--- config.mk ---
export PLATFORM = asap7
export DESIGN_NAME = adc_frame_aligner
export DESIGN_NICKNAME = d
export VERILOG_FILES = /design/src/rtl/adc_lvds_pkg.sv /design/src/rtl/adc_bit_sync.sv /design/src/rtl/adc_frame_aligner.sv
export SDC_FILE = /design/constraint.sdc
export NUM_CORES = 1
export LEC_CHECK = 0
export BUFFER_PORTS_ARGS = -buffer_cell BUFx2_ASAP7_75t_R
export CORE_MARGIN = 1
export CORE_UTILIZATION = 59
export CORNER = BC
export CTS_BUF_LIST = BUFx8_ASAP7_75t_R
export DETAILED_ROUTE_END_ITERATION = 12
export GPL_ROUTABILITY_DRIVEN = 1
export GPL_TIMING_DRIVEN = 0
export PLACE_DENSITY = 0.84
export SLEW_MARGIN = 20
export SYNTH_ARGS = -nofsm -noshare
export SYNTH_HDL_FRONTEND = slang
export SYNTH_SLANG_ARGS = --single-unit
--- constraint.sdc ---
# times in ps, capacitances in fF
create_clock -name clk -period 260 [get_ports clk]
set_input_delay 52 -clock clk [delete_from_list [all_inputs] [get_ports clk]]
set_output_delay 52 -clock clk [all_outputs]
set_load 3 [all_outputs]
--- src/rtl/adc_lvds_pkg.sv ---
// rtl/adc_lvds_pkg.sv - shared state encoding, default frame pattern and counter-width helper for the LVDS ADC path
package adc_lvds_pkg;

    typedef enum logic [2:0] {
        IDLE      = 3'd0,
        LOCK_WAIT = 3'd1,
        CHECK     = 3'd2,
        SLIP      = 3'd3,
        SETTLE    = 3'd4,
        ALIGNED   = 3'd5,
        FAIL      = 3'd6
    } align_state_t;

    localparam logic [7:0] DEFAULT_FRAME_PATTERN = 8'hF0;

    // Width of a counter that must hold values 0..max_val inclusive.
    function automatic int cnt_w(input int max_val);
        return (max_val < 1) ? 1 : $clog2(max_val + 1);
    endfunction

endpackage

--- src/rtl/adc_bit_sync.sv ---
// rtl/adc_bit_sync.sv - two-flop synchronizer for a single asynchronous level
module adc_bit_sync (
    input  logic clk,
    input  logic reset,
    input  logic d,
    output logic q
);

    logic meta;

    always_ff @(posedge clk or posedge reset) begin
        if (reset) begin
            meta <= 1'b0;
            q    <= 1'b0;
        end else begin
            meta <= d;
            q    <= meta;
        end
    end

endmodule

--- src/rtl/adc_frame_aligner.sv ---
// rtl/adc_frame_aligner.sv - FCLK bitslip alignment controller; ADC_FRAME_REALIGN_EN enables miss-triggered realign
module adc_frame_aligner
    import adc_lvds_pkg::*;
#(
    parameter int                      SERDES_WIDTH  = 8,
    parameter logic [SERDES_WIDTH-1:0] FRAME_PATTERN = SERDES_WIDTH'(DEFAULT_FRAME_PATTERN),
    parameter int                      LOCK_DELAY    = 64,
    parameter int                      SETTLE_CYCLES = 4,
    parameter int                      MATCH_COUNT   = 16,
    parameter int                      MAX_SLIPS     = 16,
    parameter int                      MISS_COUNT    = 4
) (
    input  logic                          clk,
    input  logic                          reset,
    input  logic                          locked,
    input  logic [SERDES_WIDTH-1:0]       frame_data,
    input  logic                          realign_req,
    output logic                          bitslip,
    output logic                          aligned,
    output logic                          align_fail,
    output logic [cnt_w(MAX_SLIPS)-1:0]   slip_count,
    output logic [2:0]                    state_dbg
);

    localparam logic [2:0] S_IDLE      = IDLE;
    localparam logic [2:0] S_LOCK_WAIT = LOCK_WAIT;
    localparam logic [2:0] S_CHECK     = CHECK;
    localparam logic [2:0] S_SLIP      = SLIP;
    localparam logic [2:0] S_SETTLE    = SETTLE;
    localparam logic [2:0] S_ALIGNED   = ALIGNED;
    localparam logic [2:0] S_FAIL      = FAIL;

    // One delay counter serves both the post-lock wait and the post-slip settle window.
    localparam int DLY_MAX = (LOCK_DELAY > SETTLE_CYCLES) ? LOCK_DELAY : SETTLE_CYCLES;
    localparam int DLY_W   = cnt_w(DLY_MAX);
    localparam int MATCH_W = cnt_w(MATCH_COUNT);
    localparam int SLIP_W  = cnt_w(MAX_SLIPS);

    localparam logic [DLY_W-1:0]   LD_LAST  = DLY_W'(LOCK_DELAY - 1);
    localparam logic [DLY_W-1:0]   SC_LAST  = DLY_W'(SETTLE_CYCLES - 1);
    localparam logic [MATCH_W-1:0] MC_LAST  = MATCH_W'(MATCH_COUNT - 1);
    localparam logic [SLIP_W-1:0]  SLIP_MAX = SLIP_W'(MAX_SLIPS);

    logic               lock_s;
    logic [2:0]         state, next_state;
    logic [DLY_W-1:0]   delay_cnt, delay_nxt;
    logic [MATCH_W-1:0] match_cnt, match_nxt;
    logic [SLIP_W-1:0]  slip_cnt, slip_nxt;
    logic               word_ok;

`ifdef ADC_FRAME_REALIGN_EN
    localparam int                MISS_W    = cnt_w(MISS_COUNT);
    localparam logic [MISS_W-1:0] MISS_LAST = MISS_W'(MISS_COUNT - 1);
    logic [MISS_W-1:0] miss_cnt, miss_nxt;
`endif

    adc_bit_sync u_lock_sync (
        .clk   (clk),
        .reset (reset),
        .d     (locked),
        .q     (lock_s)
    );

    assign word_ok = (frame_data == FRAME_PATTERN);

    always_comb begin
        next_state = state;
        delay_nxt  = delay_cnt;
        match_nxt  = match_cnt;
        slip_nxt   = slip_cnt;
`ifdef ADC_FRAME_REALIGN_EN
        miss_nxt   = miss_cnt;
`endif
        if (!lock_s || (realign_req && state != S_IDLE)) begin
            next_state = lock_s ? S_LOCK_WAIT : S_IDLE;
            delay_nxt  = '0;
            match_nxt  = '0;
            slip_nxt   = '0;
`ifdef ADC_FRAME_REALIGN_EN
            miss_nxt   = '0;
`endif
        end else begin
            case (state)
                S_IDLE: begin
                    next_state = S_LOCK_WAIT;
                    delay_nxt  = '0;
                end
                S_LOCK_WAIT: begin
                    if (delay_cnt == LD_LAST) begin
                        next_state = S_CHECK;
                        delay_nxt  = '0;
                        match_nxt  = '0;
                        slip_nxt   = '0;
                    end else begin
                        delay_nxt = delay_cnt + 1'b1;
                    end
                end
                S_CHECK: begin
                    if (word_ok) begin
                        if (match_cnt == MC_LAST) begin
                            next_state = S_ALIGNED;
                            match_nxt  = '0;
                        end else begin
                            match_nxt = match_cnt + 1'b1;
                        end
                    end else begin
                        match_nxt  = '0;
                        next_state = (slip_cnt < SLIP_MAX) ? S_SLIP : S_FAIL;
                    end
                end
                S_SLIP: begin
                    if (slip_cnt != SLIP_MAX)
                        slip_nxt = slip_cnt + 1'b1;
                    next_state = S_SETTLE;
                    delay_nxt  = '0;
                end
                S_SETTLE: begin
                    if (delay_cnt == SC_LAST) begin
                        next_state = S_CHECK;
                        delay_nxt  = '0;
                    end else begin
                        delay_nxt = delay_cnt + 1'b1;
                    end
                end
                S_ALIGNED: begin
`ifdef ADC_FRAME_REALIGN_EN
                    if (word_ok) begin
                        miss_nxt = '0;
                    end else if (miss_cnt == MISS_LAST) begin
                        next_state = S_CHECK;
                        miss_nxt   = '0;
                        match_nxt  = '0;
                        slip_nxt   = '0;
                    end else begin
                        miss_nxt = miss_cnt + 1'b1;
                    end
`endif
                end
                S_FAIL: ;
                default: next_state = S_IDLE;
            endcase
        end
    end

    // Flags are registered from next_state so they track the state register exactly.
    always_ff @(posedge clk or posedge reset) begin
        if (reset) begin
            state      <= S_IDLE;
            delay_cnt  <= '0;
            match_cnt  <= '0;
            slip_cnt   <= '0;
            bitslip    <= 1'b0;
            aligned    <= 1'b0;
            align_fail <= 1'b0;
        end else begin
            state      <= next_state;
            delay_cnt  <= delay_nxt;
            match_cnt  <= match_nxt;
            slip_cnt   <= slip_nxt;
            bitslip    <= (next_state == S_SLIP);
            aligned    <= (next_state == S_ALIGNED);
            align_fail <= (next_state == S_FAIL);
        end
    end

`ifdef ADC_FRAME_REALIGN_EN
    always_ff @(posedge clk or posedge reset) begin
        if (reset)
            miss_cnt <= '0;
        else
            miss_cnt <= miss_nxt;
    end
`endif

    assign slip_count = slip_cnt;
    assign state_dbg  = state;

endmodule

Word-level counts from Yosys, hierarchy flattened
Cells that the tools add are included.
Widths: inputs -> output; s select.
{"block": "op_classes", "n_addsub": 3, "order_cmp": 1, "n_eq_ne": 16, "mux": 20, "n_reduce_logical": 12}
{"cell": "$mux 5", "n": 6}
{"cell": "$mux 7", "n": 3}
{"cell": "$pmux 7 s3", "n": 1}
{"cell": "$pmux 5 s2", "n": 2}
{"cell": "$mux 3", "n": 6}
{"cell": "$pmux 3 s6", "n": 1}
{"cell": "$eq 3x3->1 const B", "n": 5}
{"cell": "$add 5x1->5 const B", "n": 2}
{"cell": "$eq 3x2->1 const B", "n": 3}
{"cell": "$reduce_bool 3->1", "n": 3}
{"cell": "$eq 8x8->1 const B", "n": 1}
{"cell": "$add 7x1->7 const B", "n": 1}
{"cell": "$eq 7x2->1 const B", "n": 1}
{"cell": "$eq 7x6->1 const B", "n": 1}
{"cell": "$ne 3x3->1 const B", "n": 2}
{"cell": "$eq 5x4->1 const B", "n": 1}
{"cell": "$lt 5x5->1 const B", "n": 1}
{"cell": "$ne 5x5->1 const B", "n": 1}
{"cell": "$reduce_bool 4->1", "n": 1}
{"cell": "$reduce_or 2->1", "n": 2}
{"cell": "$eq 3x1->1 const B", "n": 1}
{"cell": "$logic_not 3->1", "n": 1}
{"cell": "$reduce_and 3->1", "n": 1}
{"cell": "$reduce_and 2->1", "n": 1}
{"cell": "4 further kinds", "n": 4}
{"block": "word_totals", "ff_bits": 25, "inputBits": 12, "out_inout_bits": 11, "wordCells": 61}

Depth between registers and ports, before layout
Gate-level depths: netlist (run 1).
{"block": "depth", "ltp_word": 6, "ltp_mapped": 6, "depth_no_buf": 5}

Hierarchy
A second synthesis (run 1) with hierarchy kept.
{"block": "unflattened", "hier_cells": 166, "area_unflattened_um2": 22.949}
{"module": "adc_frame_aligner", "n_inst": 1, "cells_per_inst": 160, "area_each_um2": 21.928, "seq_area_each_um2": 8.719}
{"module": "adc_bit_sync", "n_inst": 1, "cells_per_inst": 6, "area_each_um2": 1.021, "seq_area_each_um2": 0.758}

Least setup slack after synthesis (run 1)
Ideal clock, no wire load.
{"block": "synth_path", "path_type": "reg2reg", "from": "register state[0], in the netlist state_dbg[0]", "to": "register delay_cnt[3]", "setup_ps": 14.7, "t_arrival_ps": 186.6, "required_time_ps": 245.3, "path_slack_ps": 58.7, "stages_incl_launch_ff": 7, "path_buffers": 1, "synth_period_minus_slack_ps": 201.3, "cell_sequence": "DFFASRHQNx1 > BUFx12f > INVx8 > AOI211x1 > OR3x4 > XOR2x2 > OA21x2"}
{"block": "synth_via", "elab_chain_len": 4, "word_cells_on_any_way": 11, "cone_classes": "eq/ne: 3; mux: 2; reduce/logical: 6"}
{"element": "start: declaration", "line": "adc_frame_aligner.sv:45", "text": "logic [2:0] state, next_state;"}
{"element": "start signal: assignment", "line": "adc_frame_aligner.sv:156", "text": "state <= next_state;"}
{"element": "$eq 3x2->1, or another cell as far along", "line": "adc_frame_aligner.sv:83", "text": "case (state)"}
{"element": "$reduce_or 2->1 (no source line) / $logic_and 1x1->1 (equally long branches)"}
{"element": "$pmux 7 s3 / $logic_or 1x1->1 (equally long branches)", "line": "adc_frame_aligner.sv:83, adc_frame_aligner.sv:74"}
{"element": "$mux 7 / $reduce_bool 4->1 (equally long branches)"}
{"element": "end signal: assignment", "line": "adc_frame_aligner.sv:157", "text": "delay_cnt <= delay_nxt;"}
{"element": "end: declaration", "line": "adc_frame_aligner.sv:46", "text": "logic [DLY_W-1:0] delay_cnt, delay_nxt;"}
Several ways; a longest one is shown, not always the timed one.
A chain may end at the register's enable or synchronous reset.

Worst setup path in the final report (run 1)
Ends and elaborated chain as after synthesis.

==> results of run 1 <==
==> metal layers <==
layer / vias up / global-route usage (%) / part of all wire (%) / wire length (µm)
M7: - / 0 / 0 / 0
M6: 0 / 0 / 0 / 0
M5: 0 / 1.675 / 1.3 / 5
M4: 8 / 2.457 / 11 / 43
M3: 109 / 15.54 / 51 / 203
M2: 866 / 17.63 / 37 / 145
M1: 644 / - / - / -
==> area by class of cell <==
| cell class | instances | area share (%) |
|---|---|---|
| sequential | 25 | 34.69 |
| clock inverter | 1 | 0.2134 |
| tap | 44 | 4.696 |
| multi-input combinational | 112 | 43.01 |
| clock buffer | 3 | 1.921 |
| inverter | 21 | 3.789 |
| timing repair buffer | 22 | 5.870 |
| buffer | 3 | 1.814 |
| tie | 25 | 4.002 |
==> flip-flops by register name (all words and copies together) (netlist names) <==
signal	count
delay_cnt	7
match_cnt	5
slip_count	5
state_dbg	3
align_fail	1
aligned	1
bitslip	1
u_lock_sync.meta	1
u_lock_sync.q	1
==> power by group through the flow <==
stage	sequential, mW	clock (mW)	combinational, mW
after global routing	0.0861	0.103	0.0318
after floorplan	0.0880	0	0.0232
after detailed placement	0.0881	0	0.0300
after CTS	0.0861	0.0990	0.0301
after global placement	0.0881	0	0.0296
final	0.0860	0.0978	0.0303
==> placed cells by master (no fill, tap or decap), drive strengths merged <==
cell,n
BUF,28
DFFASRHQN,25
TIEHI,25
INV,22
AND3,16
OA21,13
AO21,11
NOR2,9
AND2,9
OR3,8
NAND2,7
AND4,6
OR4,4
AOI21,4
AOI211,4
OR2,3
NAND3,2
XOR2,2
OR5,2
OAI21,2
AO221,2
OA211,2
NOR3,2
AO32,1
OA31,1
AO22,1
XNOR2,1
==> metrics by stage <==
stage          total power, mW  hold WS (ps)
2_1_floorplan           0.1112         30.83
3_3_place_gp            0.1177         31.07
3_5_place_dp            0.1182         31.53
4_1_cts                 0.2153         15.22
5_1_grt                 0.2208         13.99
6_report                0.2142         14.33
==> logic make-up (layout without fill, tap and decap cells) <==
kind of cell    Yosys count  in the layout  synth area share [%]
compound gates           41             41                 20.59
xor+xnor                  3              3                 2.110
buf+inv                  24             50                 6.714
flops                    25             25                 41.56
other cells               1             25                0.1918
simple gates             68             68                 28.84
==> critical path, stage by stage, from the launching register on <==
cell and delay, ps:
DFFASRHQNx1_ASAP7_75t_R 48, BUFx12f_ASAP7_75t_R 20, INVx8_ASAP7_75t_R 7, AOI211x1_ASAP7_75t_R 36, OR3x4_ASAP7_75t_R 45, XOR2x2_ASAP7_75t_R 26, OA21x2_ASAP7_75t_R 16
==> synth_stat cells (all sizes together) (3+ instances only) <==
library cell,instances,area [µm²]
NOR2,9,0.7873
AOI211,4,0.6998
OR3,8,0.7436
BUF,3,0.4957
AOI21,4,0.4666
AO21,11,0.9623
DFFASRHQN,25,9.477
NAND2,7,0.6124
AND4,6,0.6269
AND2,9,0.8456
OR4,4,0.4082
OR2,3,0.2624
OA21,13,1.327
AND3,16,1.414
INV,21,1.035
==> path summary, 6_finish.rpt <==
kind | slack, ps | endpoint | depth (start not counted)
hold reg to reg | 32 | u_lock_sync.q$_DFF_PP0_ | 1
min in group asynchronous | 55 | u_lock_sync.meta$_DFF_PP0_ | 2
max in group asynchronous | 183 | delay_cnt[0]$_DFFE_PP0P_ | 2
setup / recovery | 49 | delay_cnt[3]$_DFFE_PP0P_ | 6
setup reg to reg | 49 | delay_cnt[3]$_DFFE_PP0P_ | 6
hold / removal | 14 | u_lock_sync.meta$_DFF_PP0_ | 1
==> impl_metrics.prom, run 1 <==
# TYPE chip_impl_metric gauge
chip_impl_info{name="status",value="finished, final reports clean"} 1
chip_impl_metric{name="global_route.overflow_total",unit=""} 0
chip_impl_metric{name="placementRows",unit=""} 22
chip_impl_info{name="worst-setup-path-type",value="flip-flop to flip-flop"} 1
chip_impl_metric{name="seq_power_share",unit="%"} 40.2
chip_impl_metric{name="setup_viol",unit=""} 0
chip_impl_metric{name="vias",unit=""} 1627
chip_impl_metric{name="critical_path_arrival",unit="ps"} 233
chip_impl_metric{name="layout.cell_area.non_filler",unit="µm²"} 27.32
chip_impl_metric{name="setup_total_negative_slack",unit="ps"} 0
chip_impl_metric{name="vias_per_cell",unit=""} 6.355
chip_impl_metric{name="firstDrtPassIters",unit=""} 3
chip_impl_metric{name="post_layout_nonfiller_instances",unit=""} 256
chip_impl_metric{name="ctsHtreeMaxLevel",unit=""} 1
chip_impl_info{name="ys.flop_type",value="DFFASRHQNx1_ASAP7_75t_R"} 1
chip_impl_metric{name="numClockSinks",unit=""} 25
chip_impl_metric{name="crit_required",unit="ps"} 282
chip_impl_metric{name="synthesis.area",unit="µm²"} 22.80
chip_impl_metric{name="chipWidth",unit="µm"} 8.216
chip_impl_metric{name="cts_setup_buffers",unit=""} 0
chip_impl_metric{name="final_core_utilization",unit="%"} 74.72
chip_impl_metric{name="power.clock.fraction",unit="%"} 45.7
chip_impl_metric{name="insertion_delay",unit="ps"} 35
chip_impl_info{name="holdCritPathClass",value="input pin to flip-flop"} 1
chip_impl_metric{name="max_cap_violations",unit=""} 0
chip_impl_metric{name="comb_power_share",unit="%"} 14.2
chip_impl_metric{name="synthesis.yosys.warnings",unit=""} 1
chip_impl_metric{name="netSwitchingPower",unit="mW"} 0.06473
chip_impl_metric{name="maxClockFrequency",unit="MHz"} 4736
chip_impl_metric{name="ys_seq_elements",unit=""} 25
chip_impl_metric{name="placed_cells_incl_taps",unit=""} 252
chip_impl_metric{name="vdd_drop_max",unit="mV"} 3.714
chip_impl_metric{name="detail_route.wl_per_cell",unit="µm"} 1.551
chip_impl_metric{name="timing.max_slew.rel_slack",unit="%"} 52.17
chip_impl_metric{name="finalClockSkew",unit="ps"} 2.250
chip_impl_metric{name="grt_pass1_vias",unit=""} 1578
chip_impl_metric{name="drt_iter0_drc",unit=""} 31
chip_impl_metric{name="multi_input_comb_area",unit="µm²"} 11.75
chip_impl_metric{name="register_area",unit="µm²"} 9.477
chip_impl_metric{name="layout_min_cycle_time",unit="ps"} 211.2
chip_impl_metric{name="post_route_cells_drive_above_1_share",unit="%"} 31.13
chip_impl_metric{name="synth_async_sr_flop_share",unit="%"} 100.0
chip_impl_metric{name="finalWeightedCongestion",unit=""} 0.5395
chip_impl_metric{name="clkSlewWorstSetupHoldPaths",unit="ps"} 14
chip_impl_metric{name="tritoncts.num_buffers",unit=""} 3
chip_impl_metric{name="syn_to_final_growth",unit="%"} 19.82
chip_impl_metric{name="n_fill_cell",unit=""} 193
chip_impl_metric{name="residual_drc_count",unit=""} 0
chip_impl_metric{name="die_height",unit="µm"} 8.216
chip_impl_metric{name="area_of_the_die",unit="µm²"} 67.50
chip_impl_metric{name="placement.setup.worst_slack",unit="ps"} 50.23
chip_impl_metric{name="drtAntennaViolNets",unit=""} 0
chip_impl_metric{name="wl_final",unit="µm"} 397
chip_impl_metric{name="insertedDiodeCount",unit=""} 0
chip_impl_info{name="clock_tree_from_tritoncts",value="built"} 1
chip_impl_info{name="hold_start",value="locked"} 1
chip_impl_info{name="critPathLaunch",value="state_dbg[0]$_DFF_PP0_"} 1
chip_impl_info{name="cts_root_buffer",value="BUFx8_ASAP7_75t_R"} 1
chip_impl_metric{name="power.density",unit="mW/mm²"} 7840
chip_impl_metric{name="grt_start_max_net_pins",unit=""} 26
chip_impl_metric{name="power.internal",unit="mW"} 0.1495
chip_impl_metric{name="hold_viol",unit=""} 0
chip_impl_metric{name="critical_path.max_fanout",unit=""} 7
chip_impl_info{name="grt_setup_unrepaired",value="false"} 1
chip_impl_metric{name="swShare",unit="%"} 30.22
chip_impl_metric{name="cts_hold_buffers",unit=""} 0
chip_impl_metric{name="finish.net_count",unit=""} 225
chip_impl_metric{name="synthesis.area_per_instance",unit="µm²"} 0.1408
chip_impl_metric{name="fp.coreArea",unit="µm²"} 36.57
chip_impl_metric{name="grt_pass1_wl",unit="µm"} 678
chip_impl_metric{name="worst_margin_slew",unit="ps"} 153.0
chip_impl_metric{name="synthesized_netlist_cell_count",unit=""} 162
chip_impl_metric{name="timing.final.ws_setup",unit="ps"} 48.83
chip_impl_info{name="endpoint_kind",value="flip-flop"} 1
chip_impl_metric{name="hpwl_after_dpl",unit="µm"} 316.3
chip_impl_metric{name="power.static_leakage",unit="nW"} 13.83
chip_impl_metric{name="netlist-cell-type-count",unit=""} 35
chip_impl_metric{name="dpl_cell_area",unit="µm²"} 26.74
chip_impl_metric{name="initial_core_util",unit="%"} 62.36
chip_impl_metric{name="post-route-period-util",unit="%"} 81.22
chip_impl_metric{name="design.portCount",unit=""} 23
chip_impl_metric{name="clock_path_buffers",unit=""} 2
chip_impl_info{name="cp-start-kind",value="flip-flop"} 1
chip_impl_info{name="r2r_start",value="state_dbg[0]$_DFF_PP0_"} 1
chip_impl_metric{name="io_buffers",unit=""} 22
chip_impl_metric{name="seq_area_frac_synth",unit="%"} 41.56
chip_impl_metric{name="global_route.usage.total",unit="%"} 7.634
chip_impl_metric{name="report.final.slew_viol_count",unit=""} 0
chip_impl_metric{name="cts_repair_resize_count",unit=""} 0
(Power assumes the default switching activity.)
==> run 2, diff against run 1 <==
--- a/config.mk
+++ b/config.mk
@@ -7,13 +7,13 @@
 export LEC_CHECK = 0
 export BUFFER_PORTS_ARGS = -buffer_cell BUFx2_ASAP7_75t_R
 export CORE_MARGIN = 1
-export CORE_UTILIZATION = 59
+export CORE_UTILIZATION = 54
 export CORNER = BC
 export CTS_BUF_LIST = BUFx8_ASAP7_75t_R
 export DETAILED_ROUTE_END_ITERATION = 12
 export GPL_ROUTABILITY_DRIVEN = 1
 export GPL_TIMING_DRIVEN = 0
-export PLACE_DENSITY = 0.84
+export PLACE_DENSITY = 0.81
 export SLEW_MARGIN = 20
 export SYNTH_ARGS = -nofsm -noshare
 export SYNTH_HDL_FRONTEND = slang
==> constraint.sdc (replaced) <==
# times in ps, capacitances in fF
create_clock -name clk -period 170 [get_ports clk]
set_input_delay 34 -clock clk [delete_from_list [all_inputs] [get_ports clk]]
set_output_delay 34 -clock clk [all_outputs]
set_load 3 [all_outputs]
==> run 2 against run 1 <==
Compared with the run above:
- the flow now finishes with violations (negative setup slack)
- non-clock buffer count rose by 33
- core utilization increased by 3.2 points
- design area is 14% higher
- die area up 7.0%
- combinational power grew 110%
- register-to-register slack worse by 72 ps
- total power up 62%
- clock skew down 0.20 ps
- count of clock-buffer cells in the layout is the same
- sequential share of layout area shrank 4.2 points
- critical path type unchanged
- sequential power up 52%
==> impl_metrics.prom, run 2 (synthesis results as in run 1) <==
# TYPE chip_impl_metric gauge
chip_impl_metric{name="critical_path.max_fanout",unit=""} 5
chip_impl_metric{name="numClockSinks",unit=""} 25
chip_impl_info{name="worst-setup-path-type",value="flip-flop to flip-flop"} 1
chip_impl_metric{name="detail_route.wl_per_cell",unit="µm"} 1.701
chip_impl_metric{name="drt_iter0_drc",unit=""} 15
chip_impl_metric{name="worst-path-buf-inv",unit=""} 2
chip_impl_info{name="largest-register",value="delay_cnt"} 1
chip_impl_metric{name="insertedDiodeCount",unit=""} 0
chip_impl_metric{name="report.final.slew_viol_count",unit=""} 0
chip_impl_metric{name="design.portCount",unit=""} 23
chip_impl_metric{name="vias_per_cell",unit=""} 6.471
chip_impl_info{name="cpLargestDelayFamily",value="flip-flops"} 1
chip_impl_metric{name="placementRows",unit=""} 23
chip_impl_metric{name="grt_start_max_net_pins",unit=""} 26
chip_impl_metric{name="critical_path_arrival",unit="ps"} 215
chip_impl_metric{name="clkSlewWorstSetupHoldPaths",unit="ps"} 15
chip_impl_metric{name="timing.max_slew.rel_slack",unit="%"} 50.53
chip_impl_metric{name="io_buffers",unit=""} 22
chip_impl_metric{name="fp.coreArea",unit="µm²"} 39.91
chip_impl_metric{name="wl_final",unit="µm"} 495
chip_impl_metric{name="placed_cells_incl_taps",unit=""} 254
chip_impl_metric{name="finalClockSkew",unit="ps"} 2.046
chip_impl_metric{name="number_of_flip_flops_under_the_largest_register_name",unit=""} 7
chip_impl_metric{name="layout.cell_area.non_filler",unit="µm²"} 31.08
chip_impl_metric{name="setup_viol",unit=""} 22
chip_impl_metric{name="maxClockFrequency",unit="MHz"} 5181
chip_impl_info{name="clock_tree_from_tritoncts",value="built"} 1
chip_impl_info{name="cp_cell_sequence",value="BUFx12 -> INVx8 -> AOI211x1 -> OR3x4 -> XOR2x2 -> OA21x2"} 1
chip_impl_metric{name="clock_path_buffers",unit=""} 2
chip_impl_metric{name="max_cap_violations",unit=""} 0
chip_impl_metric{name="worst_margin_slew",unit="ps"} 158.3
chip_impl_metric{name="ctsHtreeMaxLevel",unit=""} 1
chip_impl_metric{name="tritoncts.num_buffers",unit=""} 3
chip_impl_metric{name="hold_viol",unit=""} 0
chip_impl_metric{name="drtAntennaViolNets",unit=""} 0
chip_impl_metric{name="initial_core_util",unit="%"} 57.14
chip_impl_metric{name="finish.net_count",unit=""} 258
chip_impl_metric{name="die_height",unit="µm"} 8.498
chip_impl_metric{name="post_layout_nonfiller_instances",unit=""} 291
chip_impl_info{name="endpoint_kind",value="flip-flop"} 1
chip_impl_metric{name="insertion_delay",unit="ps"} 36
chip_impl_info{name="cp-start-kind",value="flip-flop"} 1
chip_impl_metric{name="layout_min_cycle_time",unit="ps"} 193.0
chip_impl_metric{name="syn_to_final_growth",unit="%"} 36.32
chip_impl_metric{name="grt_pass1_vias",unit=""} 1762
chip_impl_info{name="cts_root_buffer",value="BUFx8_ASAP7_75t_R"} 1
chip_impl_metric{name="crit_required",unit="ps"} 192
chip_impl_info{name="layout_commonest_cell",value="BUFx3_ASAP7_75t_R"} 1
chip_impl_info{name="holdCritPathClass",value="input pin to flip-flop"} 1
chip_impl_info{name="cpMaxStageDelayCell",value="DFFASRHQNx1_ASAP7_75t_R"} 1
chip_impl_metric{name="worst_path_largest_cell_delay",unit="ps"} 43
chip_impl_metric{name="whs",unit="ps"} 8.154
chip_impl_metric{name="hpwl_after_dpl",unit="µm"} 326.3
chip_impl_metric{name="vdd_drop_max",unit="mV"} 5.670
chip_impl_metric{name="power.static_leakage",unit="nW"} 18.53
chip_impl_metric{name="grt_pass1_wl",unit="µm"} 801
chip_impl_metric{name="chipWidth",unit="µm"} 8.498
chip_impl_metric{name="finalWeightedCongestion",unit=""} 0.5193
chip_impl_metric{name="firstDrtPassIters",unit=""} 2
chip_impl_metric{name="post-route-period-util",unit="%"} 113.5
chip_impl_metric{name="area_of_the_die",unit="µm²"} 72.22
chip_impl_metric{name="timing.final.ws_setup",unit="ps"} -23.01
chip_impl_metric{name="power.density",unit="mW/mm²"} 11200
chip_impl_metric{name="placement.setup.worst_slack",unit="ps"} -37.37
chip_impl_info{name="final_cell_mix",value="BUFx3_ASAP7_75t_R (26), DFFASRHQNx1_ASAP7_75t_R (25), TIEHIx1_ASAP7_75t_R (25), BUFx2_ASAP7_75t_R (23), INVx1_ASAP7_75t_R (19)"} 1
chip_impl_info{name="grt_setup_unrepaired",value="true"} 1
chip_impl_metric{name="vias",unit=""} 1883
chip_impl_metric{name="residual_drc_count",unit=""} 0
chip_impl_metric{name="dpl_cell_area",unit="µm²"} 26.90
chip_impl_info{name="status",value="finished, violations left"} 1
chip_impl_metric{name="global_route.usage.total",unit="%"} 8.927
chip_impl_info{name="violations_in_the_final_reports",value="negative setup slack"} 1
chip_impl_metric{name="post_route_cells_drive_above_1_share",unit="%"} 43.27
chip_impl_metric{name="global_route.overflow_total",unit=""} 0
-- run 2: changes by cell type in the layout (fill, tap and decap cells not counted), moves of 3 or more --
| cell | delta |
|---|---|
| AND3x4_ASAP7_75t_R | +3 |
| BUFx3_ASAP7_75t_R | +25 |
| BUFx6f_ASAP7_75t_R | +7 |
| AND3x1_ASAP7_75t_R | -4 |
-- run 2: what timing repair did --
item / CTS / global route
pin swaps: 13 / 17
resized for setup: 6 / 4
endpoints found under the setup margin: 23 / 24
hold buffers: 1 / 0
setup buffers: 28 / 4
hold endpoints to repair: 1 / 0
-- run 2: where the power goes --
part | switching, mW | total [mW] | internal (mW)
logic | 0.0341 | 0.0629 | 0.0288
clock network | 0.0723 | 0.155 | 0.0823
registers | 0.00147 | 0.131 | 0.129
-- run 2: worst register-to-register path, delay by kind of cell (launching register included) --
family	cells	stage delay, ps
AO/OA/AOI/OAI	2	40
XOR/XNOR	1	25
buffers and inverters	2	30
flip-flops	1	43
AND/OR/NAND/NOR	1	41
-- run 2: final timing paths --
check | slack (ps) | endpoint | depth (start not counted) | startpoint
max | -23 | delay_cnt[3]$_DFFE_PP0P_ | 6 | state_dbg[0]$_DFF_PP0_
min | 8 | u_lock_sync.meta$_DFF_PP0_ | 2 | locked
max reg2reg | -23 | delay_cnt[3]$_DFFE_PP0P_ | 6 | state_dbg[0]$_DFF_PP0_
min reg2reg | 32 | u_lock_sync.q$_DFF_PP0_ | 1 | u_lock_sync.meta$_DFF_PP0_
max in group asynchronous | 109 | delay_cnt[6]$_DFFE_PP0P_ | 2 | reset
min in group asynchronous | 38 | u_lock_sync.meta$_DFF_PP0_ | 2 | reset
-- run 2: metal layers --
layer / global-route usage [%] / routed length, µm
M4: 2.680 / 45
M3: 20.35 / 270
M7: 0 / 0
M5: 1.875 / 8
M6: 0 / 0
M2: 18.16 / 169
-- run 2: area by class of cell --
| cell class | count | area, µm² |
|---|---|---|
| Multi-Input combinational cell | 112 | 12.20 |
| Buffer | 3 | 0.4666 |
| Fill cell | 183 | 8.821 |
| Clock buffer | 3 | 0.5249 |
| Sequential cell | 25 | 9.477 |
| Tie cell | 25 | 1.094 |
| Inverter | 21 | 1.035 |
| Tap cell | 46 | 1.341 |
| Clock inverter | 1 | 0.05832 |
| Timing Repair Buffer | 55 | 4.884 |
-- run 2: stage by stage --
| stage | TNS (ps) | power [mW] | util [%] |
|---|---|---|---|
| after floorplan | -211.5 | 0.1704 | - |
| after global placement | -368.5 | 0.1803 | 67.41 |
| after detailed placement | -409.8 | 0.1814 | 67.41 |
| after CTS | -178.9 | 0.3461 | 76.62 |
| after global routing | -296.6 | 0.3550 | 77.90 |
| final | -244.5 | 0.3481 | 77.90 |
